### src/rtl/demux_pkg.sv
// Shared definitions for the stream demultiplexer: holding-slot state
// encoding and the select range check used by the top-level decode.
package demux_pkg;

  typedef enum logic {
    SLOT_EMPTY = 1'b0,
    SLOT_FULL  = 1'b1
  } slot_state_e;

  // True when a (zero-extended) select value addresses an existing channel.
  function automatic logic sel_in_range(input logic [31:0] sel, input int unsigned num_ch);
    return (sel < num_ch);
  endfunction

endpackage

### src/rtl/demux_slot.sv
// One-entry registered holding slot with valid/ready handshake.
// Ports:
//   clk, rst_n  - clock, asynchronous active-low reset
//   load        - write load_data into the slot this edge
//   load_data   - word to capture
//   out_ready   - consumer accepts the held word this edge
//   out_valid   - slot holds a word
//   out_data    - held word (stable while out_valid & !out_ready)
//   can_take    - slot can accept a load this edge (empty or draining)
module demux_slot
  import demux_pkg::*;
#(
  parameter int unsigned DATA_W = 8
) (
  input  logic              clk,
  input  logic              rst_n,
  input  logic              load,
  input  logic [DATA_W-1:0] load_data,
  input  logic              out_ready,
  output logic              out_valid,
  output logic [DATA_W-1:0] out_data,
  output logic              can_take
);

  slot_state_e       state_q, state_d;
  logic [DATA_W-1:0] data_q, data_d;

  // State and data registers.
  always_ff @(posedge clk or negedge rst_n) begin
    if (!rst_n) begin
      state_q <= SLOT_EMPTY;
      data_q  <= '0;
    end else begin
      state_q <= state_d;
      data_q  <= data_d;
    end
  end

  // Next state: a load while FULL only happens when draining, so it
  // replaces the outgoing word back-to-back.
  always_comb begin
    state_d = state_q;
    data_d  = data_q;
    case (state_q)
      SLOT_EMPTY: begin
        if (load) begin
          state_d = SLOT_FULL;
          data_d  = load_data;
        end
      end
      SLOT_FULL: begin
        if (load) begin
          data_d = load_data;
        end else if (out_ready) begin
          state_d = SLOT_EMPTY;
        end
      end
    endcase
  end

  assign out_valid = (state_q == SLOT_FULL);
  assign out_data  = data_q;
  assign can_take  = (state_q == SLOT_EMPTY) | out_ready;

endmodule

### src/rtl/demux_stream.sv
// 1-to-NUM_CH stream demultiplexer with per-channel holding slots,
// broadcast mode and a saturating counter of out-of-range drops.
// Ports:
//   clk, rst_n           - clock, asynchronous active-low reset
//   enable               - accept input when 1; slots drain regardless
//   in_valid/in_ready    - producer handshake (in_ready is combinational)
//   in_data, in_sel      - word and destination channel
//   in_bcast             - deliver word to every channel
//   out_valid/out_ready  - per-channel consumer handshake
//   out_data             - channel k at [k*DATA_W +: DATA_W]
//   drop_cnt             - words discarded for out-of-range select
//   busy                 - any slot holds a word
module demux_stream
  import demux_pkg::*;
#(
  parameter int unsigned NUM_CH = 4,
  parameter int unsigned DATA_W = 8,
  parameter int unsigned SEL_W  = 2,
  parameter int unsigned CNT_W  = 8
) (
  input  logic                     clk,
  input  logic                     rst_n,
  input  logic                     enable,
  input  logic                     in_valid,
  output logic                     in_ready,
  input  logic [DATA_W-1:0]        in_data,
  input  logic [SEL_W-1:0]         in_sel,
  input  logic                     in_bcast,
  output logic [NUM_CH-1:0]        out_valid,
  input  logic [NUM_CH-1:0]        out_ready,
  output logic [NUM_CH*DATA_W-1:0] out_data,
  output logic [CNT_W-1:0]         drop_cnt,
  output logic                     busy
);

  localparam int unsigned     SEL_SPAN = 2 ** SEL_W;
  localparam logic [CNT_W-1:0] CNT_MAX = '1;

  logic [NUM_CH-1:0]   can_take;
  logic [NUM_CH-1:0]   load;
  logic [SEL_SPAN-1:0] can_take_ext;
  logic                sel_ok;
  logic                fire;
  logic                drop;
  logic [CNT_W-1:0]    drop_cnt_q, drop_cnt_d;

  assign sel_ok       = sel_in_range(32'(in_sel), NUM_CH);
  // Widened so every encodable select indexes a real bit.
  assign can_take_ext = SEL_SPAN'(can_take);

  // Acceptance: broadcast needs every slot, unicast only its target;
  // out-of-range words are always swallowed.
  always_comb begin
    in_ready = 1'b0;
    if (enable) begin
      if (in_bcast)    in_ready = &can_take;
      else if (sel_ok) in_ready = can_take_ext[in_sel];
      else             in_ready = 1'b1;
    end
  end

  assign fire = in_valid & in_ready;
  assign drop = fire & ~in_bcast & ~sel_ok;

  for (genvar k = 0; k < NUM_CH; k++) begin : g_slot
    assign load[k] = fire & (in_bcast | (sel_ok & (in_sel == SEL_W'(k))));

    demux_slot #(
      .DATA_W (DATA_W)
    ) u_slot (
      .clk       (clk),
      .rst_n     (rst_n),
      .load      (load[k]),
      .load_data (in_data),
      .out_ready (out_ready[k]),
      .out_valid (out_valid[k]),
      .out_data  (out_data[k*DATA_W +: DATA_W]),
      .can_take  (can_take[k])
    );
  end

  // Saturating drop counter.
  always_comb begin
    drop_cnt_d = drop_cnt_q;
    if (drop && (drop_cnt_q != CNT_MAX)) drop_cnt_d = drop_cnt_q + CNT_W'(1);
  end

  always_ff @(posedge clk or negedge rst_n) begin
    if (!rst_n) drop_cnt_q <= '0;
    else        drop_cnt_q <= drop_cnt_d;
  end

  assign drop_cnt = drop_cnt_q;
  assign busy     = |out_valid;

endmodule
### config.mk
export PLATFORM = asap7
export DESIGN_NAME = demux_stream
export DESIGN_NICKNAME = d
export VERILOG_FILES = /design/src/rtl/demux_pkg.sv /design/src/rtl/demux_slot.sv /design/src/rtl/demux_stream.sv
export SDC_FILE = /design/constraint.sdc
export NUM_CORES = 1
export LEC_CHECK = 0
export BUFFER_PORTS_ARGS = -buffer_cell BUFx2_ASAP7_75t_R
export CAP_MARGIN = 5
export CORE_MARGIN = 1
export CORE_UTILIZATION = 29
export CORNER = BC
export CTS_CLUSTER_SIZE = 10
export DETAILED_ROUTE_END_ITERATION = 7
export PLACE_DENSITY = 0.52
export SLEW_MARGIN = 30
export SYNTH_ARGS = -nofsm -noshare
export SYNTH_HDL_FRONTEND = slang
export SYNTH_SLANG_ARGS = --single-unit
export TNS_END_PERCENT = 100
### constraint.sdc
# times in ps, capacitances in fF
create_clock -name clk -period 440 [get_ports clk]
set_input_delay 44 -clock clk [delete_from_list [all_inputs] [get_ports clk]]
set_output_delay 44 -clock clk [all_outputs]
set_load 3 [all_outputs]
; After elaboration in Yosys (flattened, before gate mapping)
; Index checks and enable logic that the tools add are counted.
[op_classes]
magnitude_cmp = 1
n_eq_ne = 3
mux = 24
bitwise = 17
reduce_logical = 3
[op_table]
columns = op, count
row1 = 8-bit two-way mux, 4
row2 = 1-bit two-way mux, 15
row3 = 1-bit bitwise OR, 8
row4 = 1-bit one-hot mux with 2 select lines, 4
row5 = 1-bit bitwise AND, 5
row6 = 2-bit equality test (second input constant), 2
row7 = 1-bit inverter, 4
row8 = 4-bit AND reduction, 1
row9 = 4-bit OR reduction, 1
row10 = 2-bit by 3-bit less-than comparator with 1-bit output (second input constant), 1
row11 = 1-bit binary-select mux with 2-bit select, 1
row12 = 2-bit by 1-bit equality test with 1-bit output (second input constant), 1
row13 = 2-bit logical NOT, 1
[word_totals]
ff_bits = 36
inputBits = 19
out_inout_bits = 46
wordCells = 56

; Longest topological paths before layout
; Gate-level depths: netlist of the first run.
[logic_depth]
ltp_word = 10
mapped_depth = 6
ltp_nobuf = 4

; Cells and area by module
; From an unflattened synthesis of the first run, not the netlist that was laid out.
[unflattened]
cells_unflattened = 186
area_unflattened_um2 = 25.748
[modules_own_cells]
columns = module, n_inst, cells_each, area_per_inst_um2, seq_area_each_um2
row1 = demux_slot, 4, 39, 5.803, 3.412
row2 = demux_stream, 1, 30, 2.537, 0.000

; Worst setup path after synthesis of the first run
; Ideal clock, no wire load.
[synth_path]
path_type = flip-flop to output port
from = register g_slot[3].u_slot.state_q
to = output in_ready
arrival_time_ps = 139.4
required_ps = 396.0
slack_ps = 256.6
path_stages_with_launch = 5
n_path_buf = 0
cell_sequence = DFFASRHQNx1 > OA22x2 > AND2x2 > OA22x2 > OA21x2
[synth_via]
elab_chain_cells = 6
elab_cells_between_ends = 7
classes_between = mux (4) / bitwise (2) / reduce/logical (1)
[synth_rtl]
columns = item, line_no
row1 = from (decl), demux_slot.sv:25  ; slot_state_e state_q, state_d;
row2 = from (signal assigned), demux_slot.sv:34  ; state_q <= state_d;
row3 = 1-bit inverter *, -
row4 = 1-bit bitwise OR *, demux_slot.sv:63  ; assign can_take = (state_q == SLOT_EMPTY) | out_ready;
row5 = 1-bit binary-select mux with 2-bit select, demux_stream.sv:57  ; else if (sel_ok) in_ready = can_take_ext[in_sel];
row6 = 1-bit two-way mux (implied by the code), demux_stream.sv:57
row7 = 1-bit two-way mux *, demux_stream.sv:56  ; if (in_bcast) in_ready = &can_take;
row8 = 1-bit two-way mux *, demux_stream.sv:55  ; if (enable) begin
row9 = to (decl), demux_stream.sv:25  ; output logic in_ready,
; Mark *: on every way between the ends. The rest lies on a longest branch, timed or not. The select of a mux whose other input is x is not followed.

; Final worst setup path of the first run
[layout_path]
from = register g_slot[1].u_slot.state_q
to = output in_ready
[layout_via]
elab_chain_cells = 6
elab_cells_between_ends = 7
classes_between = mux (4) / bitwise (2) / reduce/logical (1)
[layout_rtl]
columns = item, line_no
row1 = from (decl), demux_slot.sv:25
row2 = from (signal assigned), demux_slot.sv:34
row3 = 1-bit inverter *, -
row4 = 1-bit bitwise OR *, demux_slot.sv:63
row5 = 1-bit binary-select mux with 2-bit select, demux_stream.sv:57
row6 = 1-bit two-way mux (implied by the code), demux_stream.sv:57
row7 = 1-bit two-way mux *, demux_stream.sv:56
row8 = 1-bit two-way mux *, demux_stream.sv:55
; Marks and branches as above.

==> results of run 1 <==
[cell families (layout without fill, tap and decap cells)]
group / after synthesis / in the layout / share of synthesized area
simple gates: 27 / 27 / 0.101
other cells: 2 / 44 / 0.00325
compound gates: 68 / 68 / 0.261
flops: 36 / 36 / 0.508
buf+inv: 59 / 102 / 0.126
[through the flow]
stage	cells	power, mW	area, um2
6_report	347	0.405	33.8
5_1_grt	347	0.420	33.8
2_1_floorplan	234	0.284	28.7
4_1_cts	347	0.408	33.8
3_3_place_gp	340	0.336	33.2
3_5_place_dp	340	0.336	33.2
[per-layer routing]
metal | global-route usage | part of all wire
M6 | 0 | 0
M7 | 0 | 0
M4 | 0.0239 | 0.076
M3 | 0.109 | 0.46
M2 | 0.131 | 0.42
M5 | 0.0202 | 0.044
[synth_stat cells, drive strengths merged]
library cell	number	area share
INV	39	0.063
DFFASRHQN	36	0.51
AO21	32	0.11
BUF	20	0.063
OA211	18	0.078
AND3	10	0.033
OA21	10	0.038
OR2	5	0.016
NOR2	4	0.015
OAI21	4	0.017
AND4	2	0.0076
AOI21	2	0.0087
NAND2	2	0.0087
OA22	2	0.011
AND2	1	0.0033
NAND3	1	0.011
OR3	1	0.0033
OR4	1	0.0038
TIEHI	1	0.0016
TIELO	1	0.0016
[state kept, by name, indices dropped and copies added, names as in the netlist]
name                     flops
g_slot.u_slot.out_valid      4
g_slot.u_slot.out_data      32
[path summary, 6_finish.rpt]
kind | to | slack, ps | cells past startpoint
setup / recovery | in_ready | 189 | 5
max in group asynchronous | g_slot[0].u_slot.out_data[3] | 391 | 1
min in group asynchronous | g_slot[2].u_slot.out_data[2] | 23 | 1
hold / removal | g_slot[3].u_slot.out_valid | 11 | 2
setup reg to reg | g_slot[1].u_slot.out_valid | 244 | 4
hold reg to reg | g_slot[3].u_slot.out_valid | 46 | 1
[power breakdown]
part           total [mW]  internal (mW)  switching, mW
Sequential          0.159          0.148         0.0110
Clock              0.0749         0.0336         0.0413
Combinational       0.172         0.0788         0.0929
Total               0.405          0.260          0.145
[area by class of cell]
class,instances,area share
clock buffers,7,0.0198
repair buffers,56,0.121
multi-input cells,95,0.288
inverters,39,0.0504
well taps,70,0.0603
flip-flops and latches,36,0.403
tie cells,44,0.0569
==> results.json, run 1 <==
{
  "crit_path_max_incr_delay_ps": 55,
  "cts-hold-fix-buffers": 0,
  "grt_pass1_vias": 1866,
  "synth_area_um2": 26.9,
  "worst_pin_slew_ps": 123,
  "register_area_um2": 13.6,
  "cts_buffers": 5,
  "grt_first_pass_wirelength_um": 965,
  "dieArea_um2": 135,
  "p_leak_nw": 14.6,
  "m2_length_um": 266,
  "crit_required_ps": 396,
  "antenna_cells": 0,
  "fin_worst_skew_ps": 3.72,
  "multi_input_area_um2": 9.75,
  "cts_tree": "done",
  "gp_congestion": 0.538,
  "synth_seq_cells": 36,
  "final_nets": 296,
  "startpoint": "g_slot[1].u_slot.out_valid",
  "h-tree-depth": 2,
  "final_cell_mix": "62 x BUFx2, 39 x INVx1, 36 x DFFASRHQNx1, 36 x TIEHIx1, 24 x AO21x1",
  "layout-drive-gt1-share": 0.397,
  "status": "finished, final reports clean",
  "dr_wl_m3_um": 289,
  "synth-seq-area-share": 0.508,
  "finalCriticalPeriod_ps": 251,
  "setup_slack_ps": 189,
  "area.growth.synth_to_final_pct": 25.8,
  "drt_pass1_iterations": 3,
  "coreArea_um2": 90.3,
  "drcViolationCount": 0,
  "avgSynthCellArea_um2": 0.140,
  "start_kind": "flip-flop",
  "power_density_nw_per_um2": 12000,
  "port_buffers": 56,
  "fillers": 494,
  "start_util": 0.298,
  "holdWs_ps": 10.9,
  "hpwl_um": 471,
  "row_count": 35,
  "numClockSinks": 36,
  "finalCritPeriodShare": 0.570,
  "path_delay_family": "compound AO/OA/AOI/OAI gates",
  "hold_violations": 0,
  "utilization": 0.374,
  "maxCapViolations": 0,
  "overflow": 0,
  "end_kind": "output pin",
  "grt_max_degree": 37,
  "ir_drop_mv": 1.99,
  "min_path_type": "input port to flip-flop",
  "cp_num_buf_inv": 1,
  "setup_viol": 0,
  "grt_usage": 0.0576,
  "final_common_cell": "BUFx2",
  "timing_worst_setup_path_type": "flip-flop to output pin",
  "pin_count": 65,
  "synth_cell_types": 25,
  "die_x_um": 11.6,
  "wl_per_cell_um": 1.82,
  "drt_iter0_markers": 60,
  "clock_path_buffers": 2,
  "die_y_um": 11.6,
  "yosysWarnings": 1,
  "finalWirelength_um": 632,
  "setup_tns_ps": 0,
  "hp-start": "out_ready[3]",
  "critPathSlowestCell": "DFFASRHQNx1",
  "wl_m4_um": 48,
  "vias": 1993,
  "antenna_left": 0,
  "path_common_cell": "OA22x2",
  "postSynthCellCount": 192,
  "cts.clk_slew.worst_paths_ps": 27,
  "ctsResizeCount": 0,
  "slew_viol_final": 0,
  "insertion_delay_ps": 39,
  "timing.rr.start": "g_slot[2].u_slot.out_valid",
  "fmax_ghz": 3.99,
  "relSlewSlack": 0.614,
  "root_buffer": "BUFx2",
  "rsz0062_at_grt": "no",
  "pre_cts_slack_ps": 235,
  "vias_per_cell": 5.74,
  "cts_setup_buffers": 0,
  "critPathMaxFanout": 10,
  "cp.arrival_ps": 207,
  "cp_cell_sequence": "OA22x2 > AND2x2 > OA22x2 > OA21x2 > BUFx2"
}
(Power assumes the default switching activity.)
==> run 2: changes to the inputs <==
--- a/config.mk
+++ b/config.mk
@@ -12,7 +12,7 @@
 export CORNER = BC
 export CTS_CLUSTER_SIZE = 10
 export DETAILED_ROUTE_END_ITERATION = 7
-export PLACE_DENSITY = 0.52
+export PLACE_DENSITY = 0.54
 export SLEW_MARGIN = 30
 export SYNTH_ARGS = -nofsm -noshare
 export SYNTH_HDL_FRONTEND = slang
==> constraint.sdc (replaced) <==
# times in ps, capacitances in fF
create_clock -name clk -period 230 [get_ports clk]
set_input_delay 23 -clock clk [delete_from_list [all_inputs] [get_ports clk]]
set_output_delay 23 -clock clk [all_outputs]
set_load 3 [all_outputs]
==> run 2 against run 1 <==
Against the previous run: global-route usage hardly changed; register-to-register slack lost 210 ps; non-clock buffer count grew 17; sequential power is 91% higher; worst hold slack got worse by 9.1 ps; sequential cell count unchanged; clock power grew 87%; critical endpoint unchanged; first-iteration DRC count down 3.3%; via count rose by 3.6%; sequential share of layout area down 1.5 points; setup slack lost 180 ps; final area is 4.0% higher.
==> results.json, run 2 (synthesized netlist as in run 1, its figures left out) <==
{
  "status": "finished, final reports clean",
  "placed_area_um2": 33.2,
  "rsz0062_at_grt": "no",
  "timing.rr.start": "g_slot[2].u_slot.out_valid",
  "setup_tns_ps": 0,
  "clock_path_buffers": 2,
  "gp_congestion": 0.511,
  "vias_per_cell": 5.67,
  "port_buffers": 56,
  "coreArea_um2": 90.3,
  "root_buffer": "BUFx2",
  "ctsResizeCount": 0,
  "grt_pass1_vias": 1963,
  "wl_per_cell_um": 1.76,
  "numClockSinks": 36,
  "antenna_cells": 0,
  "grt_first_pass_wirelength_um": 988,
  "m2_length_um": 248,
  "final_common_cell": "BUFx2",
  "dieArea_um2": 135,
  "hp-start": "in_data[3]",
  "drt_iter0_markers": 58,
  "layout.cells.non_filler": 364,
  "finalCritPeriodShare": 0.974,
  "h-tree-depth": 2,
  "power_density_nw_per_um2": 22300,
  "die_x_um": 11.6,
  "cts.clk_slew.worst_paths_ps": 24,
  "layout-drive-gt1-share": 0.432,
  "area.growth.synth_to_final_pct": 30.8,
  "maxCapViolations": 0,
  "finalCriticalPeriod_ps": 224,
  "relSlewSlack": 0.598,
  "p_total_mw": 0.785,
  "ir_drop_mv": 4.22,
  "wl_m4_um": 56,
  "fin_worst_skew_ps": 3.32,
  "pin_count": 65,
  "row_count": 35,
  "cts_tree": "done",
  "min_path_type": "input port to flip-flop",
  "grt_max_degree": 37,
  "fmax_ghz": 4.46,
  "cts_buffers": 5,
  "drt_pass1_iterations": 4,
  "fillers": 511,
  "p_leak_nw": 15.8,
  "dr_wl_m3_um": 302,
  "crit_required_ps": 207,
  "setup_slack_ps": 5.93,
  "slew_viol_final": 0,
  "finalWirelength_um": 639,
  "start_util": 0.298,
  "final_nets": 313,
  "pre_cts_slack_ps": 38.9,
  "utilization": 0.389,
  "overflow": 0,
  "insertion_delay_ps": 38,
  "cp.arrival_ps": 201,
  "die_y_um": 11.6,
  "critPathMaxFanout": 10,
  "hpwl_um": 472,
  "vias": 2064,
  "largest_register_ffs": 32,
  "setup_viol": 0,
  "worst_pin_slew_ps": 128,
  "start_kind": "flip-flop",
  "final_cell_mix": "72 x BUFx2, 39 x INVx1, 36 x DFFASRHQNx1, 36 x TIEHIx1, 24 x AO21x1",
  "startpoint": "g_slot[1].u_slot.out_valid",
  "dp.cells": 340,
  "timing_worst_setup_path_type": "flip-flop to output pin",
  "drcViolationCount": 0,
  "antenna_left": 0,
  "end_kind": "output pin",
  "hold_violations": 0,
  "grt_usage": 0.0579,
  "fin_area_um2": 35.2,
  "holdWs_ps": 1.74
}
-- run 2: changes by cell type in the layout (fill, tap and decap cells not counted) --
cell   previous run  this run
BUFx2            62        72
BUFx3             0         7
-- run 2: what timing repair did --
item	CTS	global route
endpoints found under the setup margin	0	1
hold endpoints to repair	2	13
hold buffers	2	8
setup buffers	0	7
-- run 2: final timing paths --
kind / to / slack, ps / cells after the start
min reg2reg: g_slot[2].u_slot.out_valid / 45 / 1
min in group asynchronous: g_slot[2].u_slot.out_valid / 10 / 2
max in group asynchronous: g_slot[1].u_slot.out_data[0] / 188 / 2
min: g_slot[0].u_slot.out_data[3] / 2 / 2
max: in_ready / 6 / 5
max reg2reg: g_slot[1].u_slot.out_valid / 34 / 4
-- run 2: layout make-up --
cell class | instances | area, um2 | share of cell area
Sequential cell | 36 | 13.6 | 0.388
Multi-Input combinational cell | 95 | 9.75 | 0.277
Inverter | 39 | 1.71 | 0.0485
Tap cell | 70 | 2.04 | 0.0580
Timing Repair Buffer | 73 | 5.42 | 0.154
Tie cell | 44 | 1.92 | 0.0547
Clock buffer | 7 | 0.671 | 0.0191
-- run 2: per-layer routing --
layer | up-vias | GRT usage | part of all wire
M3 | 130 | 0.113 | 0.47
M5 | 0 | 0.0208 | 0.049
M1 | 778 | - | -
M7 | - | 0 | 0
M2 | 1110 | 0.130 | 0.39
M6 | 0 | 0 | 0
M4 | 46 | 0.0204 | 0.088
-- run 2: report_power, final --
part / switching (mW) / leakage, nW / total (mW) / internal, mW
combinational: 0.182 / 11.2 / 0.342 / 0.160
sequential: 0.0202 / 4.06 / 0.303 / 0.283
clock: 0.0759 / 0.489 / 0.140 / 0.0641
-- run 2: worst max-delay path: stages, from the launching register on --
cell	delay [ps]
DFFASRHQNx1	54
OA22x2	29
AND2x2	25
OA22x2	22
OA21x2	16
BUFx2	16
==> run 3: changes to the inputs <==
--- a/config.mk
+++ b/config.mk
@@ -13,7 +13,6 @@
 export CTS_CLUSTER_SIZE = 10
 export DETAILED_ROUTE_END_ITERATION = 7
 export PLACE_DENSITY = 0.54
-export SLEW_MARGIN = 30
 export SYNTH_ARGS = -nofsm -noshare
 export SYNTH_HDL_FRONTEND = slang
 export SYNTH_SLANG_ARGS = --single-unit
==> constraint.sdc (replaced) <==
# times in ps, capacitances in fF
create_clock -name clk -period 230 [get_ports clk]
set_input_delay 34.5 -clock clk [delete_from_list [all_inputs] [get_ports clk]]
set_output_delay 34.5 -clock clk [all_outputs]
set_load 3 [all_outputs]
==> run 3 against run 2 <==
Against the previous run: sequential cell count unchanged; largest power group unchanged; power grew 0.77%; register-to-register slack barely moved; fmax rose by 0.75%; global-route usage about the same; critical path depth up 1; first-iteration DRC count down 33%; final cell count is 1.9% lower; critical path type unchanged; worst hold slack better by 7.2 ps; clock-buffer cell count is the same; clock skew grew 0.57 ps; combinational power about the same.
==> results.json, run 3 (synthesized netlist as in run 1, its figures left out) <==
{
  "grt_first_pass_wirelength_um": 988,
  "cts_tree": "done",
  "min_path_type": "input port to async pin",
  "relSlewSlack": 0.607,
  "fin_worst_skew_ps": 3.89,
  "p_switching_mw": 0.284,
  "insertion_delay_ps": 39,
  "final_cell_mix": "64 x BUFx2, 39 x INVx1, 36 x DFFASRHQNx1, 36 x TIEHIx1, 24 x AO21x1",
  "drcViolationCount": 0,
  "setup_slack_ps": 7.60,
  "p_leak_nw": 15.5,
  "crit_path_max_incr_delay_ps": 53,
  "numClockSinks": 36,
  "cts.clk_slew.worst_paths_ps": 26,
  "worst_pin_slew_ps": 126,
  "dr_wl_m3_um": 294,
  "power_density_nw_per_um2": 22800,
  "crit_required_ps": 196,
  "pwr-share-clk": 0.187,
  "wl_per_cell_um": 1.78,
  "placed_area_um2": 33.2,
  "largest_register_ffs": 32,
  "p_int_mw": 0.508,
  "start_kind": "flip-flop",
  "status": "finished, final reports clean",
  "drt_pass1_iterations": 2,
  "pin_count": 65,
  "combPwrFrac": 0.431,
  "fin_area_um2": 34.7,
  "finalCritPeriodShare": 0.967,
  "die_x_um": 11.6,
  "h-tree-depth": 2,
  "start_util": 0.298,
  "drt_iter0_markers": 39,
  "critPathSlowestCell": "DFFASRHQNx1",
  "hold_violations": 0,
  "area.growth.synth_to_final_pct": 29.2,
  "reg2reg_setup_slack_ps": 33,
  "wl_m4_um": 54,
  "die_y_um": 11.6,
  "cp_cell_sequence": "BUFx3 > NOR2x1 > OR3x2 > AOI21x1 > OA21x2 > BUFx2",
  "rr_worst_depth": 4,
  "utilization": 0.385,
  "final_nets": 305,
  "p_seq_frac": 0.382,
  "dieArea_um2": 135,
  "antenna_cells": 0,
  "finalWirelength_um": 634,
  "pre_cts_slack_ps": 36.6,
  "cp.arrival_ps": 188,
  "cts_buffers": 5,
  "port_buffers": 56,
  "swShare": 0.358,
  "critPathMaxFanout": 4,
  "vias": 2057,
  "timing_worst_setup_path_type": "flip-flop to output pin",
  "fmax_ghz": 4.50,
  "m2_length_um": 246,
  "timing.rr.start": "g_slot[2].u_slot.out_valid",
  "vias_per_cell": 5.76,
  "end_kind": "output pin",
  "rr_endpoint": "g_slot[1].u_slot.out_valid",
  "gp_congestion": 0.516,
  "startpoint": "g_slot[1].u_slot.out_valid",
  "ir_drop_mv": 4.22,
  "maxCapViolations": 0,
  "slew_viol_final": 0,
  "grt_max_degree": 37,
  "grt_usage": 0.0580,
  "hpwl_um": 478,
  "overflow": 0,
  "setup_viol": 0,
  "antenna_left": 0,
  "setup_tns_ps": 0,
  "rsz0062_at_grt": "no",
  "layout-drive-gt1-share": 0.422,
  "coreArea_um2": 90.3,
  "root_buffer": "BUFx2",
  "row_count": 35,
  "setup.worst_path.end": "in_ready",
  "final_common_cell": "BUFx2",
  "grt_pass1_vias": 1966,
  "finalCriticalPeriod_ps": 222,
  "clock_path_buffers": 2
}
[run 3: cell count changes in the layout (fill, tap and decap cells not counted)]
cell	previous run	this run
AND2x4	0	1
BUFx2	72	64
INVx3	0	1
OR3x2	0	1
AND2x2	1	0
OR3x1	1	0
[run 3: cell type report]
class	count	area (um2)
sequential	36	13.6
clock buffer	7	0.671
inverter	39	1.71
tie	44	1.92
timing repair buffer	65	4.84
fill	480	55.6
multi-input combinational	95	9.83
tap	70	2.04
clock inverter	1	0.0729
[run 3: per-stage QoR]
stage          hold WS [ps]  instances  power [mW]
6_report               8.91        357       0.791
5_1_grt                8.59        357       0.820
4_1_cts                10.4        353       0.794
3_5_place_dp           44.3        340       0.643
3_3_place_gp           44.1        340       0.642
2_1_floorplan          17.6        234       0.543
[run 3: layer usage]
layer	part of all wire	global-route usage	up-vias
M1	-	-	763
M2	0.39	0.130	1123
M3	0.46	0.109	124
M4	0.085	0.0216	47
M5	0.062	0.0242	0
M6	0	0	0
M7	0	0	-
[run 3: power groups by stage]
stage	sequential [mW]	clock, mW	combinational (mW)
floorplan	0.308	0	0.235
global placement	0.310	0	0.332
detailed placement	0.311	0	0.333
CTS	0.303	0.150	0.341
global route	0.305	0.156	0.358
finish	0.302	0.148	0.341
[run 3: repair_timing]
item,CTS,global route
setup endpoints to repair,1,1
gates resized for setup,2,0
setup buffers,3,4
hold buffers,2,0
endpoints found under the hold margin,2,0
pin swaps,1,2
[run 3: how the worst min path moves through the flow]
stage,end,slack (ps),cells after the start
floorplan,g_slot[0].u_slot.out_data[0],18,0
global placement,g_slot[3].u_slot.out_valid,44,1
detailed placement,g_slot[3].u_slot.out_valid,44,1
CTS,g_slot[2].u_slot.out_valid,10,3
global route,g_slot[3].u_slot.out_valid,9,3
finish,g_slot[2].u_slot.out_valid,9,1
[run 3: critical path: cells and delay by family (launching register included)]
kind	cells	cell delay, ps
AND/OR/NAND/NOR	2	36
buffers and inverters	2	33
flip-flops	1	53
AO/OA/AOI/OAI	2	26
